### src/rtl/ib_pkg.sv
// rtl/ib_pkg.sv - shared constants and helpers for the instruction-buffer prefetch stage
package ib_pkg;

    localparam int IB_LW_BYTES = 4;

    localparam logic [1:0] IB_SHIFT_0 = 2'd0;
    localparam logic [1:0] IB_SHIFT_1 = 2'd1;
    localparam logic [1:0] IB_SHIFT_2 = 2'd2;

    function automatic int ib_cnt_w(input int depth);
        return $clog2(depth + 1);
    endfunction

endpackage

### src/rtl/ib_byte_queue.sv
// rtl/ib_byte_queue.sv - byte queue with head retire (0..2 bytes) and longword append
module ib_byte_queue
    import ib_pkg::*;
#(
    parameter int DEPTH_BYTES = 8,
    parameter int CW          = ib_cnt_w(DEPTH_BYTES)
) (
    input  logic          clk_i,
    input  logic          rst_i,
    input  logic          flush_i,
    input  logic [1:0]    shift_i,
    input  logic          fill_i,
    input  logic [31:0]   fill_data_i,
    input  logic [1:0]    fill_skip_i,
    output logic [CW-1:0] cnt_o,
    output logic [15:0]   head_o,
    output logic [1:0]    bvalid_o,
    output logic          err_o
);

    localparam int AW = $clog2(DEPTH_BYTES);

    logic [7:0]    q_q [DEPTH_BYTES];
    logic [7:0]    q_d [DEPTH_BYTES];
    logic [7:0]    fb  [IB_LW_BYTES];
    logic [CW-1:0] cnt_q, cnt_d, kept;
    logic [2:0]    sh_n, added;
    logic          shift_ok, err_q, err_d;

    always_comb begin
        case (shift_i)
            IB_SHIFT_0: sh_n = 3'd0;
            IB_SHIFT_1: sh_n = 3'd1;
            IB_SHIFT_2: sh_n = 3'd2;
            default:    sh_n = 3'd3;
        endcase
        shift_ok = (sh_n != 3'd3) && (CW'(sh_n) <= cnt_q);
        kept     = shift_ok ? cnt_q - CW'(sh_n) : cnt_q;
        err_d    = err_q | ~shift_ok;
        added    = fill_i ? 3'(IB_LW_BYTES) - {1'b0, fill_skip_i} : 3'd0;
        for (int k = 0; k < IB_LW_BYTES; k++) begin
            fb[k] = fill_data_i[8*k +: 8];
        end
        // Retire first, then append behind the surviving bytes.
        for (int i = 0; i < DEPTH_BYTES; i++) begin
            q_d[i] = q_q[i];
            if (shift_ok && (i + int'(sh_n)) < DEPTH_BYTES) begin
                q_d[i] = q_q[AW'(i + int'(sh_n))];
            end
        end
        for (int k = 0; k < IB_LW_BYTES; k++) begin
            if (k < int'(added) && (int'(kept) + k) < DEPTH_BYTES) begin
                q_d[AW'(int'(kept) + k)] = fb[2'(int'(fill_skip_i) + k)];
            end
        end
        cnt_d = kept + CW'(added);
        if (flush_i) begin
            cnt_d = '0;
            err_d = err_q;
        end
    end

    always_ff @(posedge clk_i or posedge rst_i) begin
        if (rst_i) begin
            cnt_q <= '0;
            err_q <= 1'b0;
            for (int i = 0; i < DEPTH_BYTES; i++) begin
                q_q[i] <= 8'h00;
            end
        end else begin
            cnt_q <= cnt_d;
            err_q <= err_d;
            for (int i = 0; i < DEPTH_BYTES; i++) begin
                q_q[i] <= q_d[i];
            end
        end
    end

    // Slots past the valid count may hold stale bytes, so lanes are masked.
    assign bvalid_o = {cnt_q >= CW'(2), cnt_q >= CW'(1)};
    assign head_o   = {bvalid_o[1] ? q_q[1] : 8'h00, bvalid_o[0] ? q_q[0] : 8'h00};
    assign cnt_o    = cnt_q;
    assign err_o    = err_q;

endmodule

### src/rtl/ib_prefetch.sv
// rtl/ib_prefetch.sv - instruction-buffer prefetch: fetch control and address around the byte queue
module ib_prefetch
    import ib_pkg::*;
#(
    parameter int DEPTH_BYTES = 8
) (
    input  logic        buf_m_clk_l,
    input  logic        reset_h,
    input  logic        ld_pc_h,
    input  logic [31:0] pc_h,
    input  logic [1:0]  ib_shift_h,
    output logic        ib_req_h,
    output logic [29:0] ib_va_h,
    input  logic        mem_ack_h,
    input  logic [31:0] mem_data_h,
    output logic [15:0] xbuf_h,
    output logic [1:0]  ib_bvalid_h,
    output logic [3:0]  ib_cnt_h,
    output logic        ib_err_h
);

    localparam int CW = ib_cnt_w(DEPTH_BYTES);

    logic          fetching_q, fetching_d;
    logic          gap_q, gap_d;
    logic [29:0]   va_q, va_d;
    logic [1:0]    skip_q, skip_d;
    logic [CW-1:0] cnt;
    logic          fill;

    // Free space only grows while a request waits, so the decoded request stays up until ack.
    assign ib_req_h = fetching_q & ~gap_q & ((DEPTH_BYTES - int'(cnt)) >= IB_LW_BYTES);
    assign fill     = ib_req_h & mem_ack_h & ~ld_pc_h;

    always_comb begin
        fetching_d = fetching_q;
        gap_d      = 1'b0;
        va_d       = va_q;
        skip_d     = skip_q;
        if (ld_pc_h) begin
            fetching_d = 1'b1;
            gap_d      = 1'b1;
            va_d       = pc_h[31:2];
            skip_d     = pc_h[1:0];
        end else if (fill) begin
            va_d   = va_q + 30'd1;
            skip_d = 2'd0;
        end
    end

    always_ff @(posedge buf_m_clk_l or posedge reset_h) begin
        if (reset_h) begin
            fetching_q <= 1'b0;
            gap_q      <= 1'b0;
            va_q       <= '0;
            skip_q     <= '0;
        end else begin
            fetching_q <= fetching_d;
            gap_q      <= gap_d;
            va_q       <= va_d;
            skip_q     <= skip_d;
        end
    end

    ib_byte_queue #(.DEPTH_BYTES(DEPTH_BYTES)) u_queue (
        .clk_i       (buf_m_clk_l),
        .rst_i       (reset_h),
        .flush_i     (ld_pc_h),
        .shift_i     (ib_shift_h),
        .fill_i      (fill),
        .fill_data_i (mem_data_h),
        .fill_skip_i (skip_q),
        .cnt_o       (cnt),
        .head_o      (xbuf_h),
        .bvalid_o    (ib_bvalid_h),
        .err_o       (ib_err_h)
    );

    assign ib_va_h  = va_q;
    assign ib_cnt_h = 4'(cnt);

endmodule

### config.mk
export PLATFORM = ihp-sg13g2
export DESIGN_NAME = ib_prefetch
export DESIGN_NICKNAME = d
export VERILOG_FILES = /design/src/rtl/ib_pkg.sv /design/src/rtl/ib_byte_queue.sv /design/src/rtl/ib_prefetch.sv
export SDC_FILE = /design/constraint.sdc
export NUM_CORES = 1
export LEC_CHECK = 0
export BUFFER_PORTS_ARGS = -buffer_cell sg13g2_buf_4
export CAP_MARGIN = 25
export CELL_PAD_IN_SITES_DETAIL_PLACEMENT = 0
export CELL_PAD_IN_SITES_GLOBAL_PLACEMENT = 1
export CORE_ASPECT_RATIO = 0.7
export CORE_MARGIN = 22
export CORE_UTILIZATION = 41
export CTS_CLUSTER_SIZE = 5
export DETAILED_ROUTE_END_ITERATION = 6
export PLACE_DENSITY_LB_ADDON = 0.1
export SLEW_MARGIN = 15
export SYNTH_ARGS = -nofsm -noshare
export SYNTH_HDL_FRONTEND = slang
export SYNTH_HIERARCHICAL = 1
export SYNTH_SLANG_ARGS = --single-unit
### constraint.sdc
create_clock -name buf_m_clk_l -period 2.15 [get_ports buf_m_clk_l]
set_clock_uncertainty 0.1 [all_clocks]
set_input_delay 0.43 -clock buf_m_clk_l [delete_from_list [all_inputs] [get_ports buf_m_clk_l]]
set_output_delay 0.43 -clock buf_m_clk_l [all_outputs]
set_load 0.01 [all_outputs]
==> results of run 1 <==
worst max-delay path by stage:
stage,start,endpoint,slack [ns]
finish,u_queue/cnt_o[0]$_DFF_PP0_,u_queue/q_q[44]$_DFF_PP0_,0.15
global route,u_queue/cnt_o[2]$_DFF_PP0_,xbuf_h[1],0.01
CTS,u_queue/cnt_o[1]$_DFF_PP0_,u_queue/q_q[40]$_DFF_PP0_,0.13
detailed placement,ib_shift_h[1],u_queue/q_q[32]$_DFF_PP0_,0.08
global placement,ib_shift_h[1],u_queue/q_q[42]$_DFF_PP0_,0.19
floorplan,ld_pc_h,u_queue/q_q[40]$_DFF_PP0_,0.1
final cells by class:
cell class / count / share of cell area
clock buffer: 17 / 0.0491
inverter: 31 / 0.0115
multi-input combinational: 642 / 0.453
sequential: 95 / 0.305
timing repair buffer: 251 / 0.181
clock inverter: 1 / 0.000356
through the flow:
| stage | total power, mW | worst slack [ns] | area (sq um) | hold WS [ns] |
|---|---|---|---|---|
| finish | 5.72 | 0.148 | 15300 | 0.180 |
| floorplan | 3.59 | 0.0980 | 12500 | 0.156 |
| global placement | 4.02 | 0.187 | 14500 | 0.171 |
| CTS | 5.73 | 0.126 | 15300 | 0.162 |
| detailed placement | 4.04 | 0.0833 | 14500 | 0.171 |
| global route | 5.94 | 0.0127 | 15300 | 0.163 |
where the power goes:
group          total, mW  switching (mW)  internal, mW
Combinational       1.10           0.567         0.535
Sequential          2.93           0.171          2.76
Clock               1.69           0.575          1.12
Total               5.72            1.31          4.41
flip-flops by register name, indices dropped and copies added (netlist names):
name           cells
ib_va_h           30
u_queue/cnt_o      4
skip_q             2
fetching_q         1
u_queue/err_o      1
gap_q              1
u_queue/q_q       56
worst max-delay path, cell delays in order, from the launching register on:
cell and delay, ns:
dfrbpq_1 0.22, buf_1 0.17, nor2_1 0.13, mux2_1 0.18
o21ai_1 0.24, buf_1 0.17, and4_1 0.22, nor4_2 0.05
buf_1 0.19, a22oi_1 0.13, o21ai_1 0.07
placed cells by master, fill, tap and decap left out, types with 3 or more instances in the layout:
| master | instances |
|---|---|
| buf_4 | 125 |
| buf_1 | 115 |
| o21ai_1 | 107 |
| nand2_1 | 98 |
| dfrbpq_1 | 95 |
| a21oi_1 | 48 |
| a22oi_1 | 43 |
| nor2_1 | 42 |
| and2_1 | 39 |
| mux2_1 | 37 |
| nand2b_1 | 33 |
| nand3_1 | 30 |
| inv_1 | 30 |
| xor2_1 | 27 |
| nand4_1 | 25 |
| nor2b_1 | 22 |
| buf_16 | 16 |
| mux4_1 | 14 |
| a221oi_1 | 12 |
| and3_1 | 10 |
| buf_2 | 10 |
| a21o_1 | 7 |
| nand3b_1 | 6 |
| and4_1 | 5 |
| nor3_1 | 5 |
| nor4_2 | 4 |
| or4_1 | 4 |
| nor3_2 | 3 |
| xnor2_1 | 3 |
| nor2_2 | 3 |
| nand2_2 | 3 |
| or3_1 | 3 |
metal layers:
| layer | part of all wire | routed length (microns) | vias to the layer above | track usage |
|---|---|---|---|---|
| Metal5 | 0.0011 | 37 | - | 0 |
| Metal3 | 0.48 | 16600 | 183 | 0.163 |
| Metal2 | 0.49 | 16600 | 3198 | 0.220 |
| Metal4 | 0.028 | 964 | 12 | 0.000458 |
| Metal1 | - | - | 3437 | - |
cell families (layout without fill, tap and decap cells):
family,after synthesis,after routing
DFF,95,95
AOI/OAI and AO/OA,219,219
muxes,51,51
and+or+nand+nor,342,342
xor gates and xnor gates,30,30
buffers and inverters,106,300
timing repair:
| action | 4_1_cts | 5_1_grt |
|---|---|---|
| hold endpoints to repair | 0 | 0 |
| hold buffers | 0 | 0 |
| endpoints found under the setup margin | 0 | 3 |
| resized for setup | 0 | 2 |
| setup buffers | 0 | 1 |
==> results.json, run 1 <==
{
  "r2r_cells": 10,
  "drv_fanout": 1,
  "start_util": 0.418,
  "rr_startpoint": "u_queue/cnt_o[0]$_DFF_PP0_",
  "routedWlPerCell_microns": 33.0,
  "dp_hpwl_microns": 28000,
  "fin_util": 0.509,
  "die_area_sq_um": 48100,
  "drive_gt1_frac": 0.168,
  "ant_nets": 0,
  "end_kind": "flip-flop",
  "synth_mux_area_frac": 0.0962,
  "leakage_nw": 1020,
  "grt_use_total": 0.0943,
  "synthSimpleGateAreaFrac": 0.249,
  "critPathMaxFanout": 8,
  "synthTopCellsByCount": "o21ai_1, nand2_1, dfrbpq_1",
  "synth_comb_area_leader": "simple AND/OR/NAND/NOR gates",
  "drtPass1Iterations": 5,
  "synth.largest_area_cell": "dfrbpq_1",
  "nets": 1108,
  "maxCapViolCount": 0,
  "clk_latency_ns": 0.30,
  "synth_warnings": 4,
  "cts_buffers": 17,
  "period_minus_slack_ns": 2.00,
  "grt_pass1_vias": 7114,
  "powerDensity_nw_per_um2": 375,
  "layout.area.seq_sq_um": 4650,
  "synth_cells": 843,
  "whs_endpoint": "u_queue/q_q[15]$_DFF_PP0_",
  "violations": "fanout limit",
  "hold_path.class": "reg2reg",
  "slew_headroom": 0.836,
  "wl_microns": 34200,
  "timing.rr.end": "u_queue/q_q[44]$_DFF_PP0_",
  "final-setup-viol-count": 0,
  "multi_input_area_sq_um": 6920,
  "synth_top_area_frac": 0.372,
  "critPathArrivalTime_ns": 2.07,
  "yosysMostFrequentCell": "o21ai_1",
  "critPathRequiredTime_ns": 2.22,
  "htree_num_levels": 4,
  "drt-initial-drc-count": 344,
  "rsz0062_at_grt": "no",
  "ys_top_cells_by_area": "dfrbpq_1, o21ai_1, nand2_1",
  "syn_area_sq_um": 12500,
  "antenna_cells": 0,
  "rrSetupSlack_ns": 0.15,
  "ys_ff_latch": 95,
  "cp-start-kind": "flip-flop",
  "cts-root-buf": "buf_8",
  "status": "finished, violations left",
  "postSynthNetCount": 913,
  "vias": 6830,
  "fp.dieW_microns": 253,
  "drv_slew": 0,
  "syn_to_final_growth_pct": 21.9,
  "setup_tns_ns": 0,
  "core_sq_um": 30000,
  "place_congestion": 0.519,
  "synth-compound-area-share": 0.173,
  "yosysSeqAreaShare": 0.372,
  "hold_viol_final": 0,
  "avgSynthCellArea_sq_um": 14.9,
  "worst_pin_slew_ns": 0.411,
  "ir_worst_vdd_uv": 25300,
  "drcViolationCount": 0,
  "io_pins": 124,
  "synthXorXnorAreaFrac": 0.0348,
  "die_y_microns": 190,
  "antenna_found_initial": 0,
  "fin_cells": 1037,
  "clk_pin_slew_worst_paths_ns": 0.03,
  "nFillCells": 1756,
  "rows": 38,
  "clkSinkCount": 95,
  "clockBufferDepth": 2,
  "synth_flop_cell": "dfrbpq_1",
  "grt_pass1_wl_microns": 51800,
  "gr-total-overflow": 0,
  "cts_tree": "done",
  "ys_types": 40,
  "post-route-period-util": 0.931,
  "tap_cells": 0,
  "worstHoldStart": "u_queue/q_q[15]$_DFF_PP0_",
  "viasPerCell": 6.59,
  "dpl.cell_count": 1018,
  "fmax_mhz": 499,
  "grt_max_degree": 17,
  "port_buffers": 123,
  "criticalPathCategory": "reg2reg",
  "hold_depth": 1
}
Note: power is estimated with default switching activity, not from simulation.
==> run 2, diff against run 1 <==
--- a/config.mk
+++ b/config.mk
@@ -18,5 +18,4 @@
 export SLEW_MARGIN = 15
 export SYNTH_ARGS = -nofsm -noshare
 export SYNTH_HDL_FRONTEND = slang
-export SYNTH_HIERARCHICAL = 1
 export SYNTH_SLANG_ARGS = --single-unit
==> run 2 against run 1 <==
Final cell count rose by 7.3%. Clock power about the same. Critical endpoint is now ib_va_h[27]$_DFFE_PP0P_. Hold slack better by 0.0065 ns. Wire length up 0.57%. Synthesized cell count increased by 8.5%. Synthesized area rose by 3.9%. Via count increased by 2.8%. Sequential share of layout area down 0.99 points. The run still ends with fanout limit unresolved. Critical path type unchanged. Largest power group unchanged. Largest cell class unchanged.
==> results.json, run 2 <==
{
  "grt_util_metal3": 0.168,
  "nets": 1184,
  "layout.area.seq_sq_um": 4650,
  "clk_pin_slew_worst_paths_ns": 0.03,
  "routedWlPerCell_microns": 30.9,
  "criticalPathCategory": "reg2reg",
  "swShare": 0.245,
  "grt_use_total": 0.0932,
  "violations": "fanout limit",
  "p_int_mw": 4.66,
  "clk_latency_ns": 0.30,
  "grt_pass1_vias": 7392,
  "cp_cell_sequence": "nand3_1 > nor4_2 > and4_1 > nand4_1 > buf_1 > nor2b_1 > xnor2_1 > o21ai_1",
  "leakage_nw": 1060,
  "endpoint": "ib_va_h[27]$_DFFE_PP0P_",
  "gr-total-overflow": 0,
  "grt_util_metal4": 0,
  "postSynthNetCount": 985,
  "hold_viol_final": 0,
  "cp-startpoint": "ib_va_h[4]$_DFFE_PP0P_",
  "grt.busiest_layer": "Metal2",
  "maxCapViolCount": 0,
  "ys_ff_latch": 95,
  "ant_nets": 0,
  "critPathArrivalTime_ns": 2.01,
  "drive_gt1_frac": 0.159,
  "cts-root-buf": "buf_8",
  "powerDensity_nw_per_um2": 391,
  "yosysMostFrequentCell": "o21ai_1",
  "end_kind": "flip-flop",
  "synth_flop_cell": "dfrbpq_1",
  "regMostFlops": "u_queue.q_q",
  "antenna_cells": 0,
  "final-setup-viol-count": 0,
  "stdcell_area_sq_um": 15800,
  "syn_to_final_growth_pct": 21.2,
  "post-route-period-util": 0.903,
  "rr_startpoint": "ib_va_h[4]$_DFFE_PP0P_",
  "slowest_stage": "and4_1",
  "slew_headroom": 0.748,
  "viasPerCell": 6.31,
  "rrSetupSlack_ns": 0.21,
  "r2r_cells": 8,
  "dp_hpwl_microns": 28300,
  "vias": 7019,
  "drt-initial-drc-count": 292,
  "layout_common_cells": "buf_4, buf_1, o21ai_1",
  "hold_path.class": "reg2reg",
  "clockBufferDepth": 2,
  "drcViolationCount": 0,
  "place_area_sq_um": 15000,
  "layout_commonest_cell": "buf_4",
  "place_ws_ns": 0.0521,
  "fmax_mhz": 515,
  "timing.rr.end": "ib_va_h[27]$_DFFE_PP0P_",
  "ir_worst_vdd_uv": 10200,
  "ys_types": 37,
  "cp-start-kind": "flip-flop",
  "cts_setup_buffers": 0,
  "cpPeakStageDelay_ns": 0.29,
  "cts_hold_buf": 0,
  "drv_slew": 0,
  "cts_resized": 0,
  "rsz0062_at_grt": "no",
  "worst_pin_slew_ns": 0.633,
  "grt_max_degree": 17,
  "critPathRequiredTime_ns": 2.22,
  "clkSinkCount": 95,
  "start_util": 0.415,
  "multi_input_area_sq_um": 7280,
  "grt_pass1_wl_microns": 52400,
  "nFillCells": 1894,
  "io_pins": 124,
  "avgSynthCellArea_sq_um": 14.2,
  "wl_microns": 34400,
  "synthTopCellsByCount": "o21ai_1, nand2_1, dfrbpq_1",
  "die_y_microns": 193,
  "period_minus_slack_ns": 1.94,
  "rows": 39,
  "htree_num_levels": 4,
  "cts_tree": "done",
  "p_comb_frac": 0.224,
  "grt_use_metal2": 0.209,
  "critPathMaxFanout": 8,
  "synth_warnings": 1,
  "synth_top_area_frac": 0.358,
  "drv_fanout": 1,
  "antenna_found_initial": 0,
  "largest_register_ffs": 56,
  "ys_top_cells_by_area": "dfrbpq_1, o21ai_1, mux2_1",
  "fin_ws_ns": 0.208,
  "setup_tns_ns": 0,
  "worstHoldStart": "u_queue.err_o$_DFFE_PP0N_",
  "place_congestion": 0.522,
  "yosysSeqAreaShare": 0.358,
  "die_area_sq_um": 49600,
  "synth.largest_area_cell": "dfrbpq_1",
  "fp.dieW_microns": 257,
  "syn_area_sq_um": 13000,
  "drtPass1Iterations": 5,
  "synth_cells": 915,
  "p_clk_frac": 0.271,
  "seqPwrFrac": 0.505,
  "port_buffers": 123,
  "tap_cells": 0,
  "netSwitchingPower_mw": 1.51,
  "status": "finished, violations left",
  "cts_buffers": 17,
  "core_sq_um": 31300
}
==> run 2: changes by cell type after synthesis, moves of 10 or more <==
cell	change
a21oi_1	+27
xnor2_1	+18
buf_2	+16
nand4_1	-19
mux2_1	+13
a21o_1	+10
a22oi_1	+15
nor2_1	+13
xor2_1	-14
==> run 2: cell type report <==
type / count / area share
Multi-Input combinational cell: 697 / 0.461
Sequential cell: 95 / 0.295
Timing Repair Buffer: 265 / 0.183
Clock buffer: 17 / 0.0475
Inverter: 38 / 0.0136
Clock inverter: 1 / 0.000345
==> run 2: layer usage <==
metal / share of wire / vias to the layer above / wire length (microns)
Metal1: - / 3666 / -
Metal2: 0.49 / 3251 / 16900
Metal3: 0.50 / 100 / 17100
Metal4: 0.012 / 2 / 416
Metal5: 0.00087 / - / 30
==> run 2: power groups by stage <==
stage / sequential (mW) / clock [mW] / combinational, mW
3_3_place_gp: 3.14 / 0 / 1.37
3_5_place_dp: 3.13 / 0 / 1.38
5_1_grt: 3.15 / 1.77 / 1.53
6_report: 3.12 / 1.68 / 1.39
2_1_floorplan: 3.03 / 0 / 0.911
4_1_cts: 3.11 / 1.70 / 1.39
==> run 2: cell families after synthesis <==
logic type	share of synthesized area
XOR/XNOR	0.0379
buffers and inverters	0.0834
flip-flops	0.358
multiplexers	0.0873
AO/OA/AOI/OAI	0.209
AND/OR/NAND/NOR	0.225
==> run 2: worst min path at each step <==
stage	end	slack, ns	cells after the start
detailed placement	u_queue.err_o$_DFFE_PP0N_	0.18	1
global placement	u_queue.err_o$_DFFE_PP0N_	0.18	1
CTS	ib_va_h[11]$_DFFE_PP0P_	0.16	3
finish	u_queue.err_o$_DFFE_PP0N_	0.19	1
floorplan	u_queue.q_q[11]$_DFF_PP0_	0.17	1
global route	ib_va_h[11]$_DFFE_PP0P_	0.16	3
==> run 2: metrics by stage <==
stage,hold WS (ns),cells,power [mW],utilization
after floorplan,0.168,915,3.95,-
after global placement,0.179,1095,4.51,0.479
after detailed placement,0.179,1095,4.51,0.479
after CTS,0.165,1113,6.20,0.504
after global routing,0.163,1113,6.45,0.504
final,0.186,1113,6.18,0.504
==> run 2: critical path, delay by kind of cell, from the launching register on <==
family	cells	cell delay, ns
xor gates and xnor gates	1	0.08
DFF	1	0.23
AOI/OAI and AO/OA	1	0.10
and+or+nand+nor	5	1.11
buffers and inverters	1	0.20
==> run 3, diff against run 2 <==
--- a/config.mk
+++ b/config.mk
@@ -15,6 +15,7 @@
 export CTS_CLUSTER_SIZE = 5
 export DETAILED_ROUTE_END_ITERATION = 6
 export PLACE_DENSITY_LB_ADDON = 0.1
+export REMOVE_ABC_BUFFERS = 1
 export SLEW_MARGIN = 15
 export SYNTH_ARGS = -nofsm -noshare
 export SYNTH_HDL_FRONTEND = slang
==> run 3 against run 2 <==
The flow still finishes with violations (fanout limit). Critical path depth is 1 lower. Worst setup slack gained 0.018 ns. Via count is 1.1% higher. Sequential cell count stayed put. Register-to-register slack gained 0.02 ns. Cell area about the same. Sequential power about the same. Combinational power about the same. First-iteration DRC count shrank 6.8%. Critical endpoint is now u_queue.q_q[50]$_DFF_PP0_. Highest routed layer is now Metal4.
==> results.json, run 3 (synthesis results as in run 2) <==
{
  "status": "finished, violations left",
  "violations": "fanout limit",
  "hold_depth": 1,
  "drv_slew": 0,
  "cp_top_family": "simple AND/OR/NAND/NOR gates",
  "die_y_microns": 193,
  "wl_microns": 35500,
  "clkSinkCount": 95,
  "port_buffers": 123,
  "ir_worst_vdd_uv": 16700,
  "cts_buffers": 17,
  "core_sq_um": 31300,
  "post-route-period-util": 0.895,
  "worst-path-buf-inv": 1,
  "cpPeakStageDelay_ns": 0.32,
  "die_area_sq_um": 49600,
  "drtPass1Iterations": 4,
  "layout_commonest_cell": "buf_4",
  "cts_resized": 0,
  "rrSetupSlack_ns": 0.23,
  "cts_tree": "done",
  "place_area_sq_um": 15000,
  "whs_endpoint": "u_queue.err_o$_DFFE_PP0N_",
  "setup_tns_ns": 0,
  "criticalPathCategory": "reg2reg",
  "place_congestion": 0.519,
  "critPathRequiredTime_ns": 2.23,
  "hold_slack_ns": 0.184,
  "drv_fanout": 1,
  "rows": 39,
  "antenna_cells": 0,
  "grt_pass1_vias": 7435,
  "slowest_stage": "nand3_1",
  "powerDensity_nw_per_um2": 391,
  "clockBufferDepth": 2,
  "critPathMaxFanout": 8,
  "ant_nets": 0,
  "critPathArrivalTime_ns": 2.01,
  "period_minus_slack_ns": 1.92,
  "worst_pin_slew_ns": 0.466,
  "drt-initial-drc-count": 272,
  "hold_viol_final": 0,
  "regMostFlops": "u_queue.q_q",
  "maxCapViolCount": 0,
  "wl_metal4_microns": 993,
  "fin_cells": 1111,
  "antenna_found_initial": 0,
  "drive_gt1_frac": 0.164,
  "metal2_length_microns": 16500,
  "grt_pass1_wl_microns": 53000,
  "gr-total-overflow": 0,
  "layout_common_cells": "buf_4, buf_1, o21ai_1",
  "grt_use_total": 0.0945,
  "nets": 1182,
  "tap_cells": 0,
  "final-setup-viol-count": 0,
  "dpl.cell_count": 1093,
  "total_power_mw": 6.17,
  "cp-start-kind": "flip-flop",
  "drcViolationCount": 0,
  "wl_metal3_microns": 18100,
  "largest_register_ffs": 56,
  "cp_cell_sequence": "nand2b_1 > o21ai_1 > a21oi_1 > nand3_1 > nor2b_2 > buf_2 > mux2_1",
  "routedWlPerCell_microns": 32.0,
  "start_util": 0.415,
  "grt_max_degree": 17,
  "slew_headroom": 0.814,
  "nFillCells": 1872,
  "cts_setup_buffers": 0,
  "rsz0062_at_grt": "no",
  "leakage_nw": 1070,
  "fmax_mhz": 520,
  "clk_pin_slew_worst_paths_ns": 0.03,
  "timing.rr.end": "u_queue.q_q[50]$_DFF_PP0_",
  "fin_ws_ns": 0.227,
  "end_kind": "flip-flop",
  "dp_hpwl_microns": 29100,
  "worstHoldStart": "u_queue.err_o$_DFFE_PP0N_",
  "vias": 7094,
  "place_ws_ns": 0.00180,
  "fin_util": 0.503,
  "io_pins": 124,
  "rr_startpoint": "u_queue.cnt_o[0]$_DFF_PP0_",
  "r2r_cells": 7,
  "cts_hold_buf": 0,
  "viasPerCell": 6.39,
  "hold_path.class": "reg2reg",
  "syn_to_final_growth_pct": 21.2,
  "fp.dieW_microns": 257,
  "cts-root-buf": "buf_8",
  "clk_latency_ns": 0.30,
  "htree_num_levels": 4,
  "stdcell_area_sq_um": 15800
}
==> run 3: cell count changes in the layout (fill, tap and decap cells not counted), sizes merged <==
cell  before  now
buf      282  280
==> run 3: worst register-to-register path, stage delays in order, from the launching register on <==
cell	delay, ns
dfrbpq_1	0.27
nand2b_1	0.14
o21ai_1	0.18
a21oi_1	0.30
nand3_1	0.32
nor2b_2	0.13
buf_2	0.19
mux2_1	0.19
==> run 3: area by class of cell <==
type                       instances  area [sq um]  share of cell area
inverter                          38           212              0.0135
timing repair buffer             263          2880               0.183
sequential                        95          4650               0.295
multi-input combinational        697          7280               0.461
clock buffer                      17           749              0.0475
clock inverter                     1          5.44            0.000345
==> run 3: where the power goes <==
group,switching (mW),total (mW),internal [mW]
combinational,0.719,1.40,0.681
sequential,0.239,3.10,2.86
clock,0.559,1.67,1.11
total,1.52,6.17,4.66
==> run 3: worst max-delay path by stage <==
stage                                     from                         to  slack, ns  depth (start not counted)
detailed placement               ib_shift_h[1]  u_queue.q_q[50]$_DFF_PP0_      0.002                          9
finish              u_queue.cnt_o[0]$_DFF_PP0_  u_queue.q_q[50]$_DFF_PP0_       0.23                          7
floorplan                        ib_shift_h[0]  u_queue.q_q[52]$_DFF_PP0_      -0.52                          6
global placement                 ib_shift_h[1]  u_queue.q_q[50]$_DFF_PP0_       0.03                          9
CTS                 u_queue.cnt_o[1]$_DFF_PP0_                  xbuf_h[2]       0.21                          6
global route        u_queue.cnt_o[0]$_DFF_PP0_  u_queue.q_q[51]$_DFF_PP0_       0.08                          8
==> run 3: routing by layer <==
metal   global-route usage  share of wire
Metal3               0.179           0.51
Metal4                   0          0.028
Metal5                   0              0
Metal2               0.200           0.46
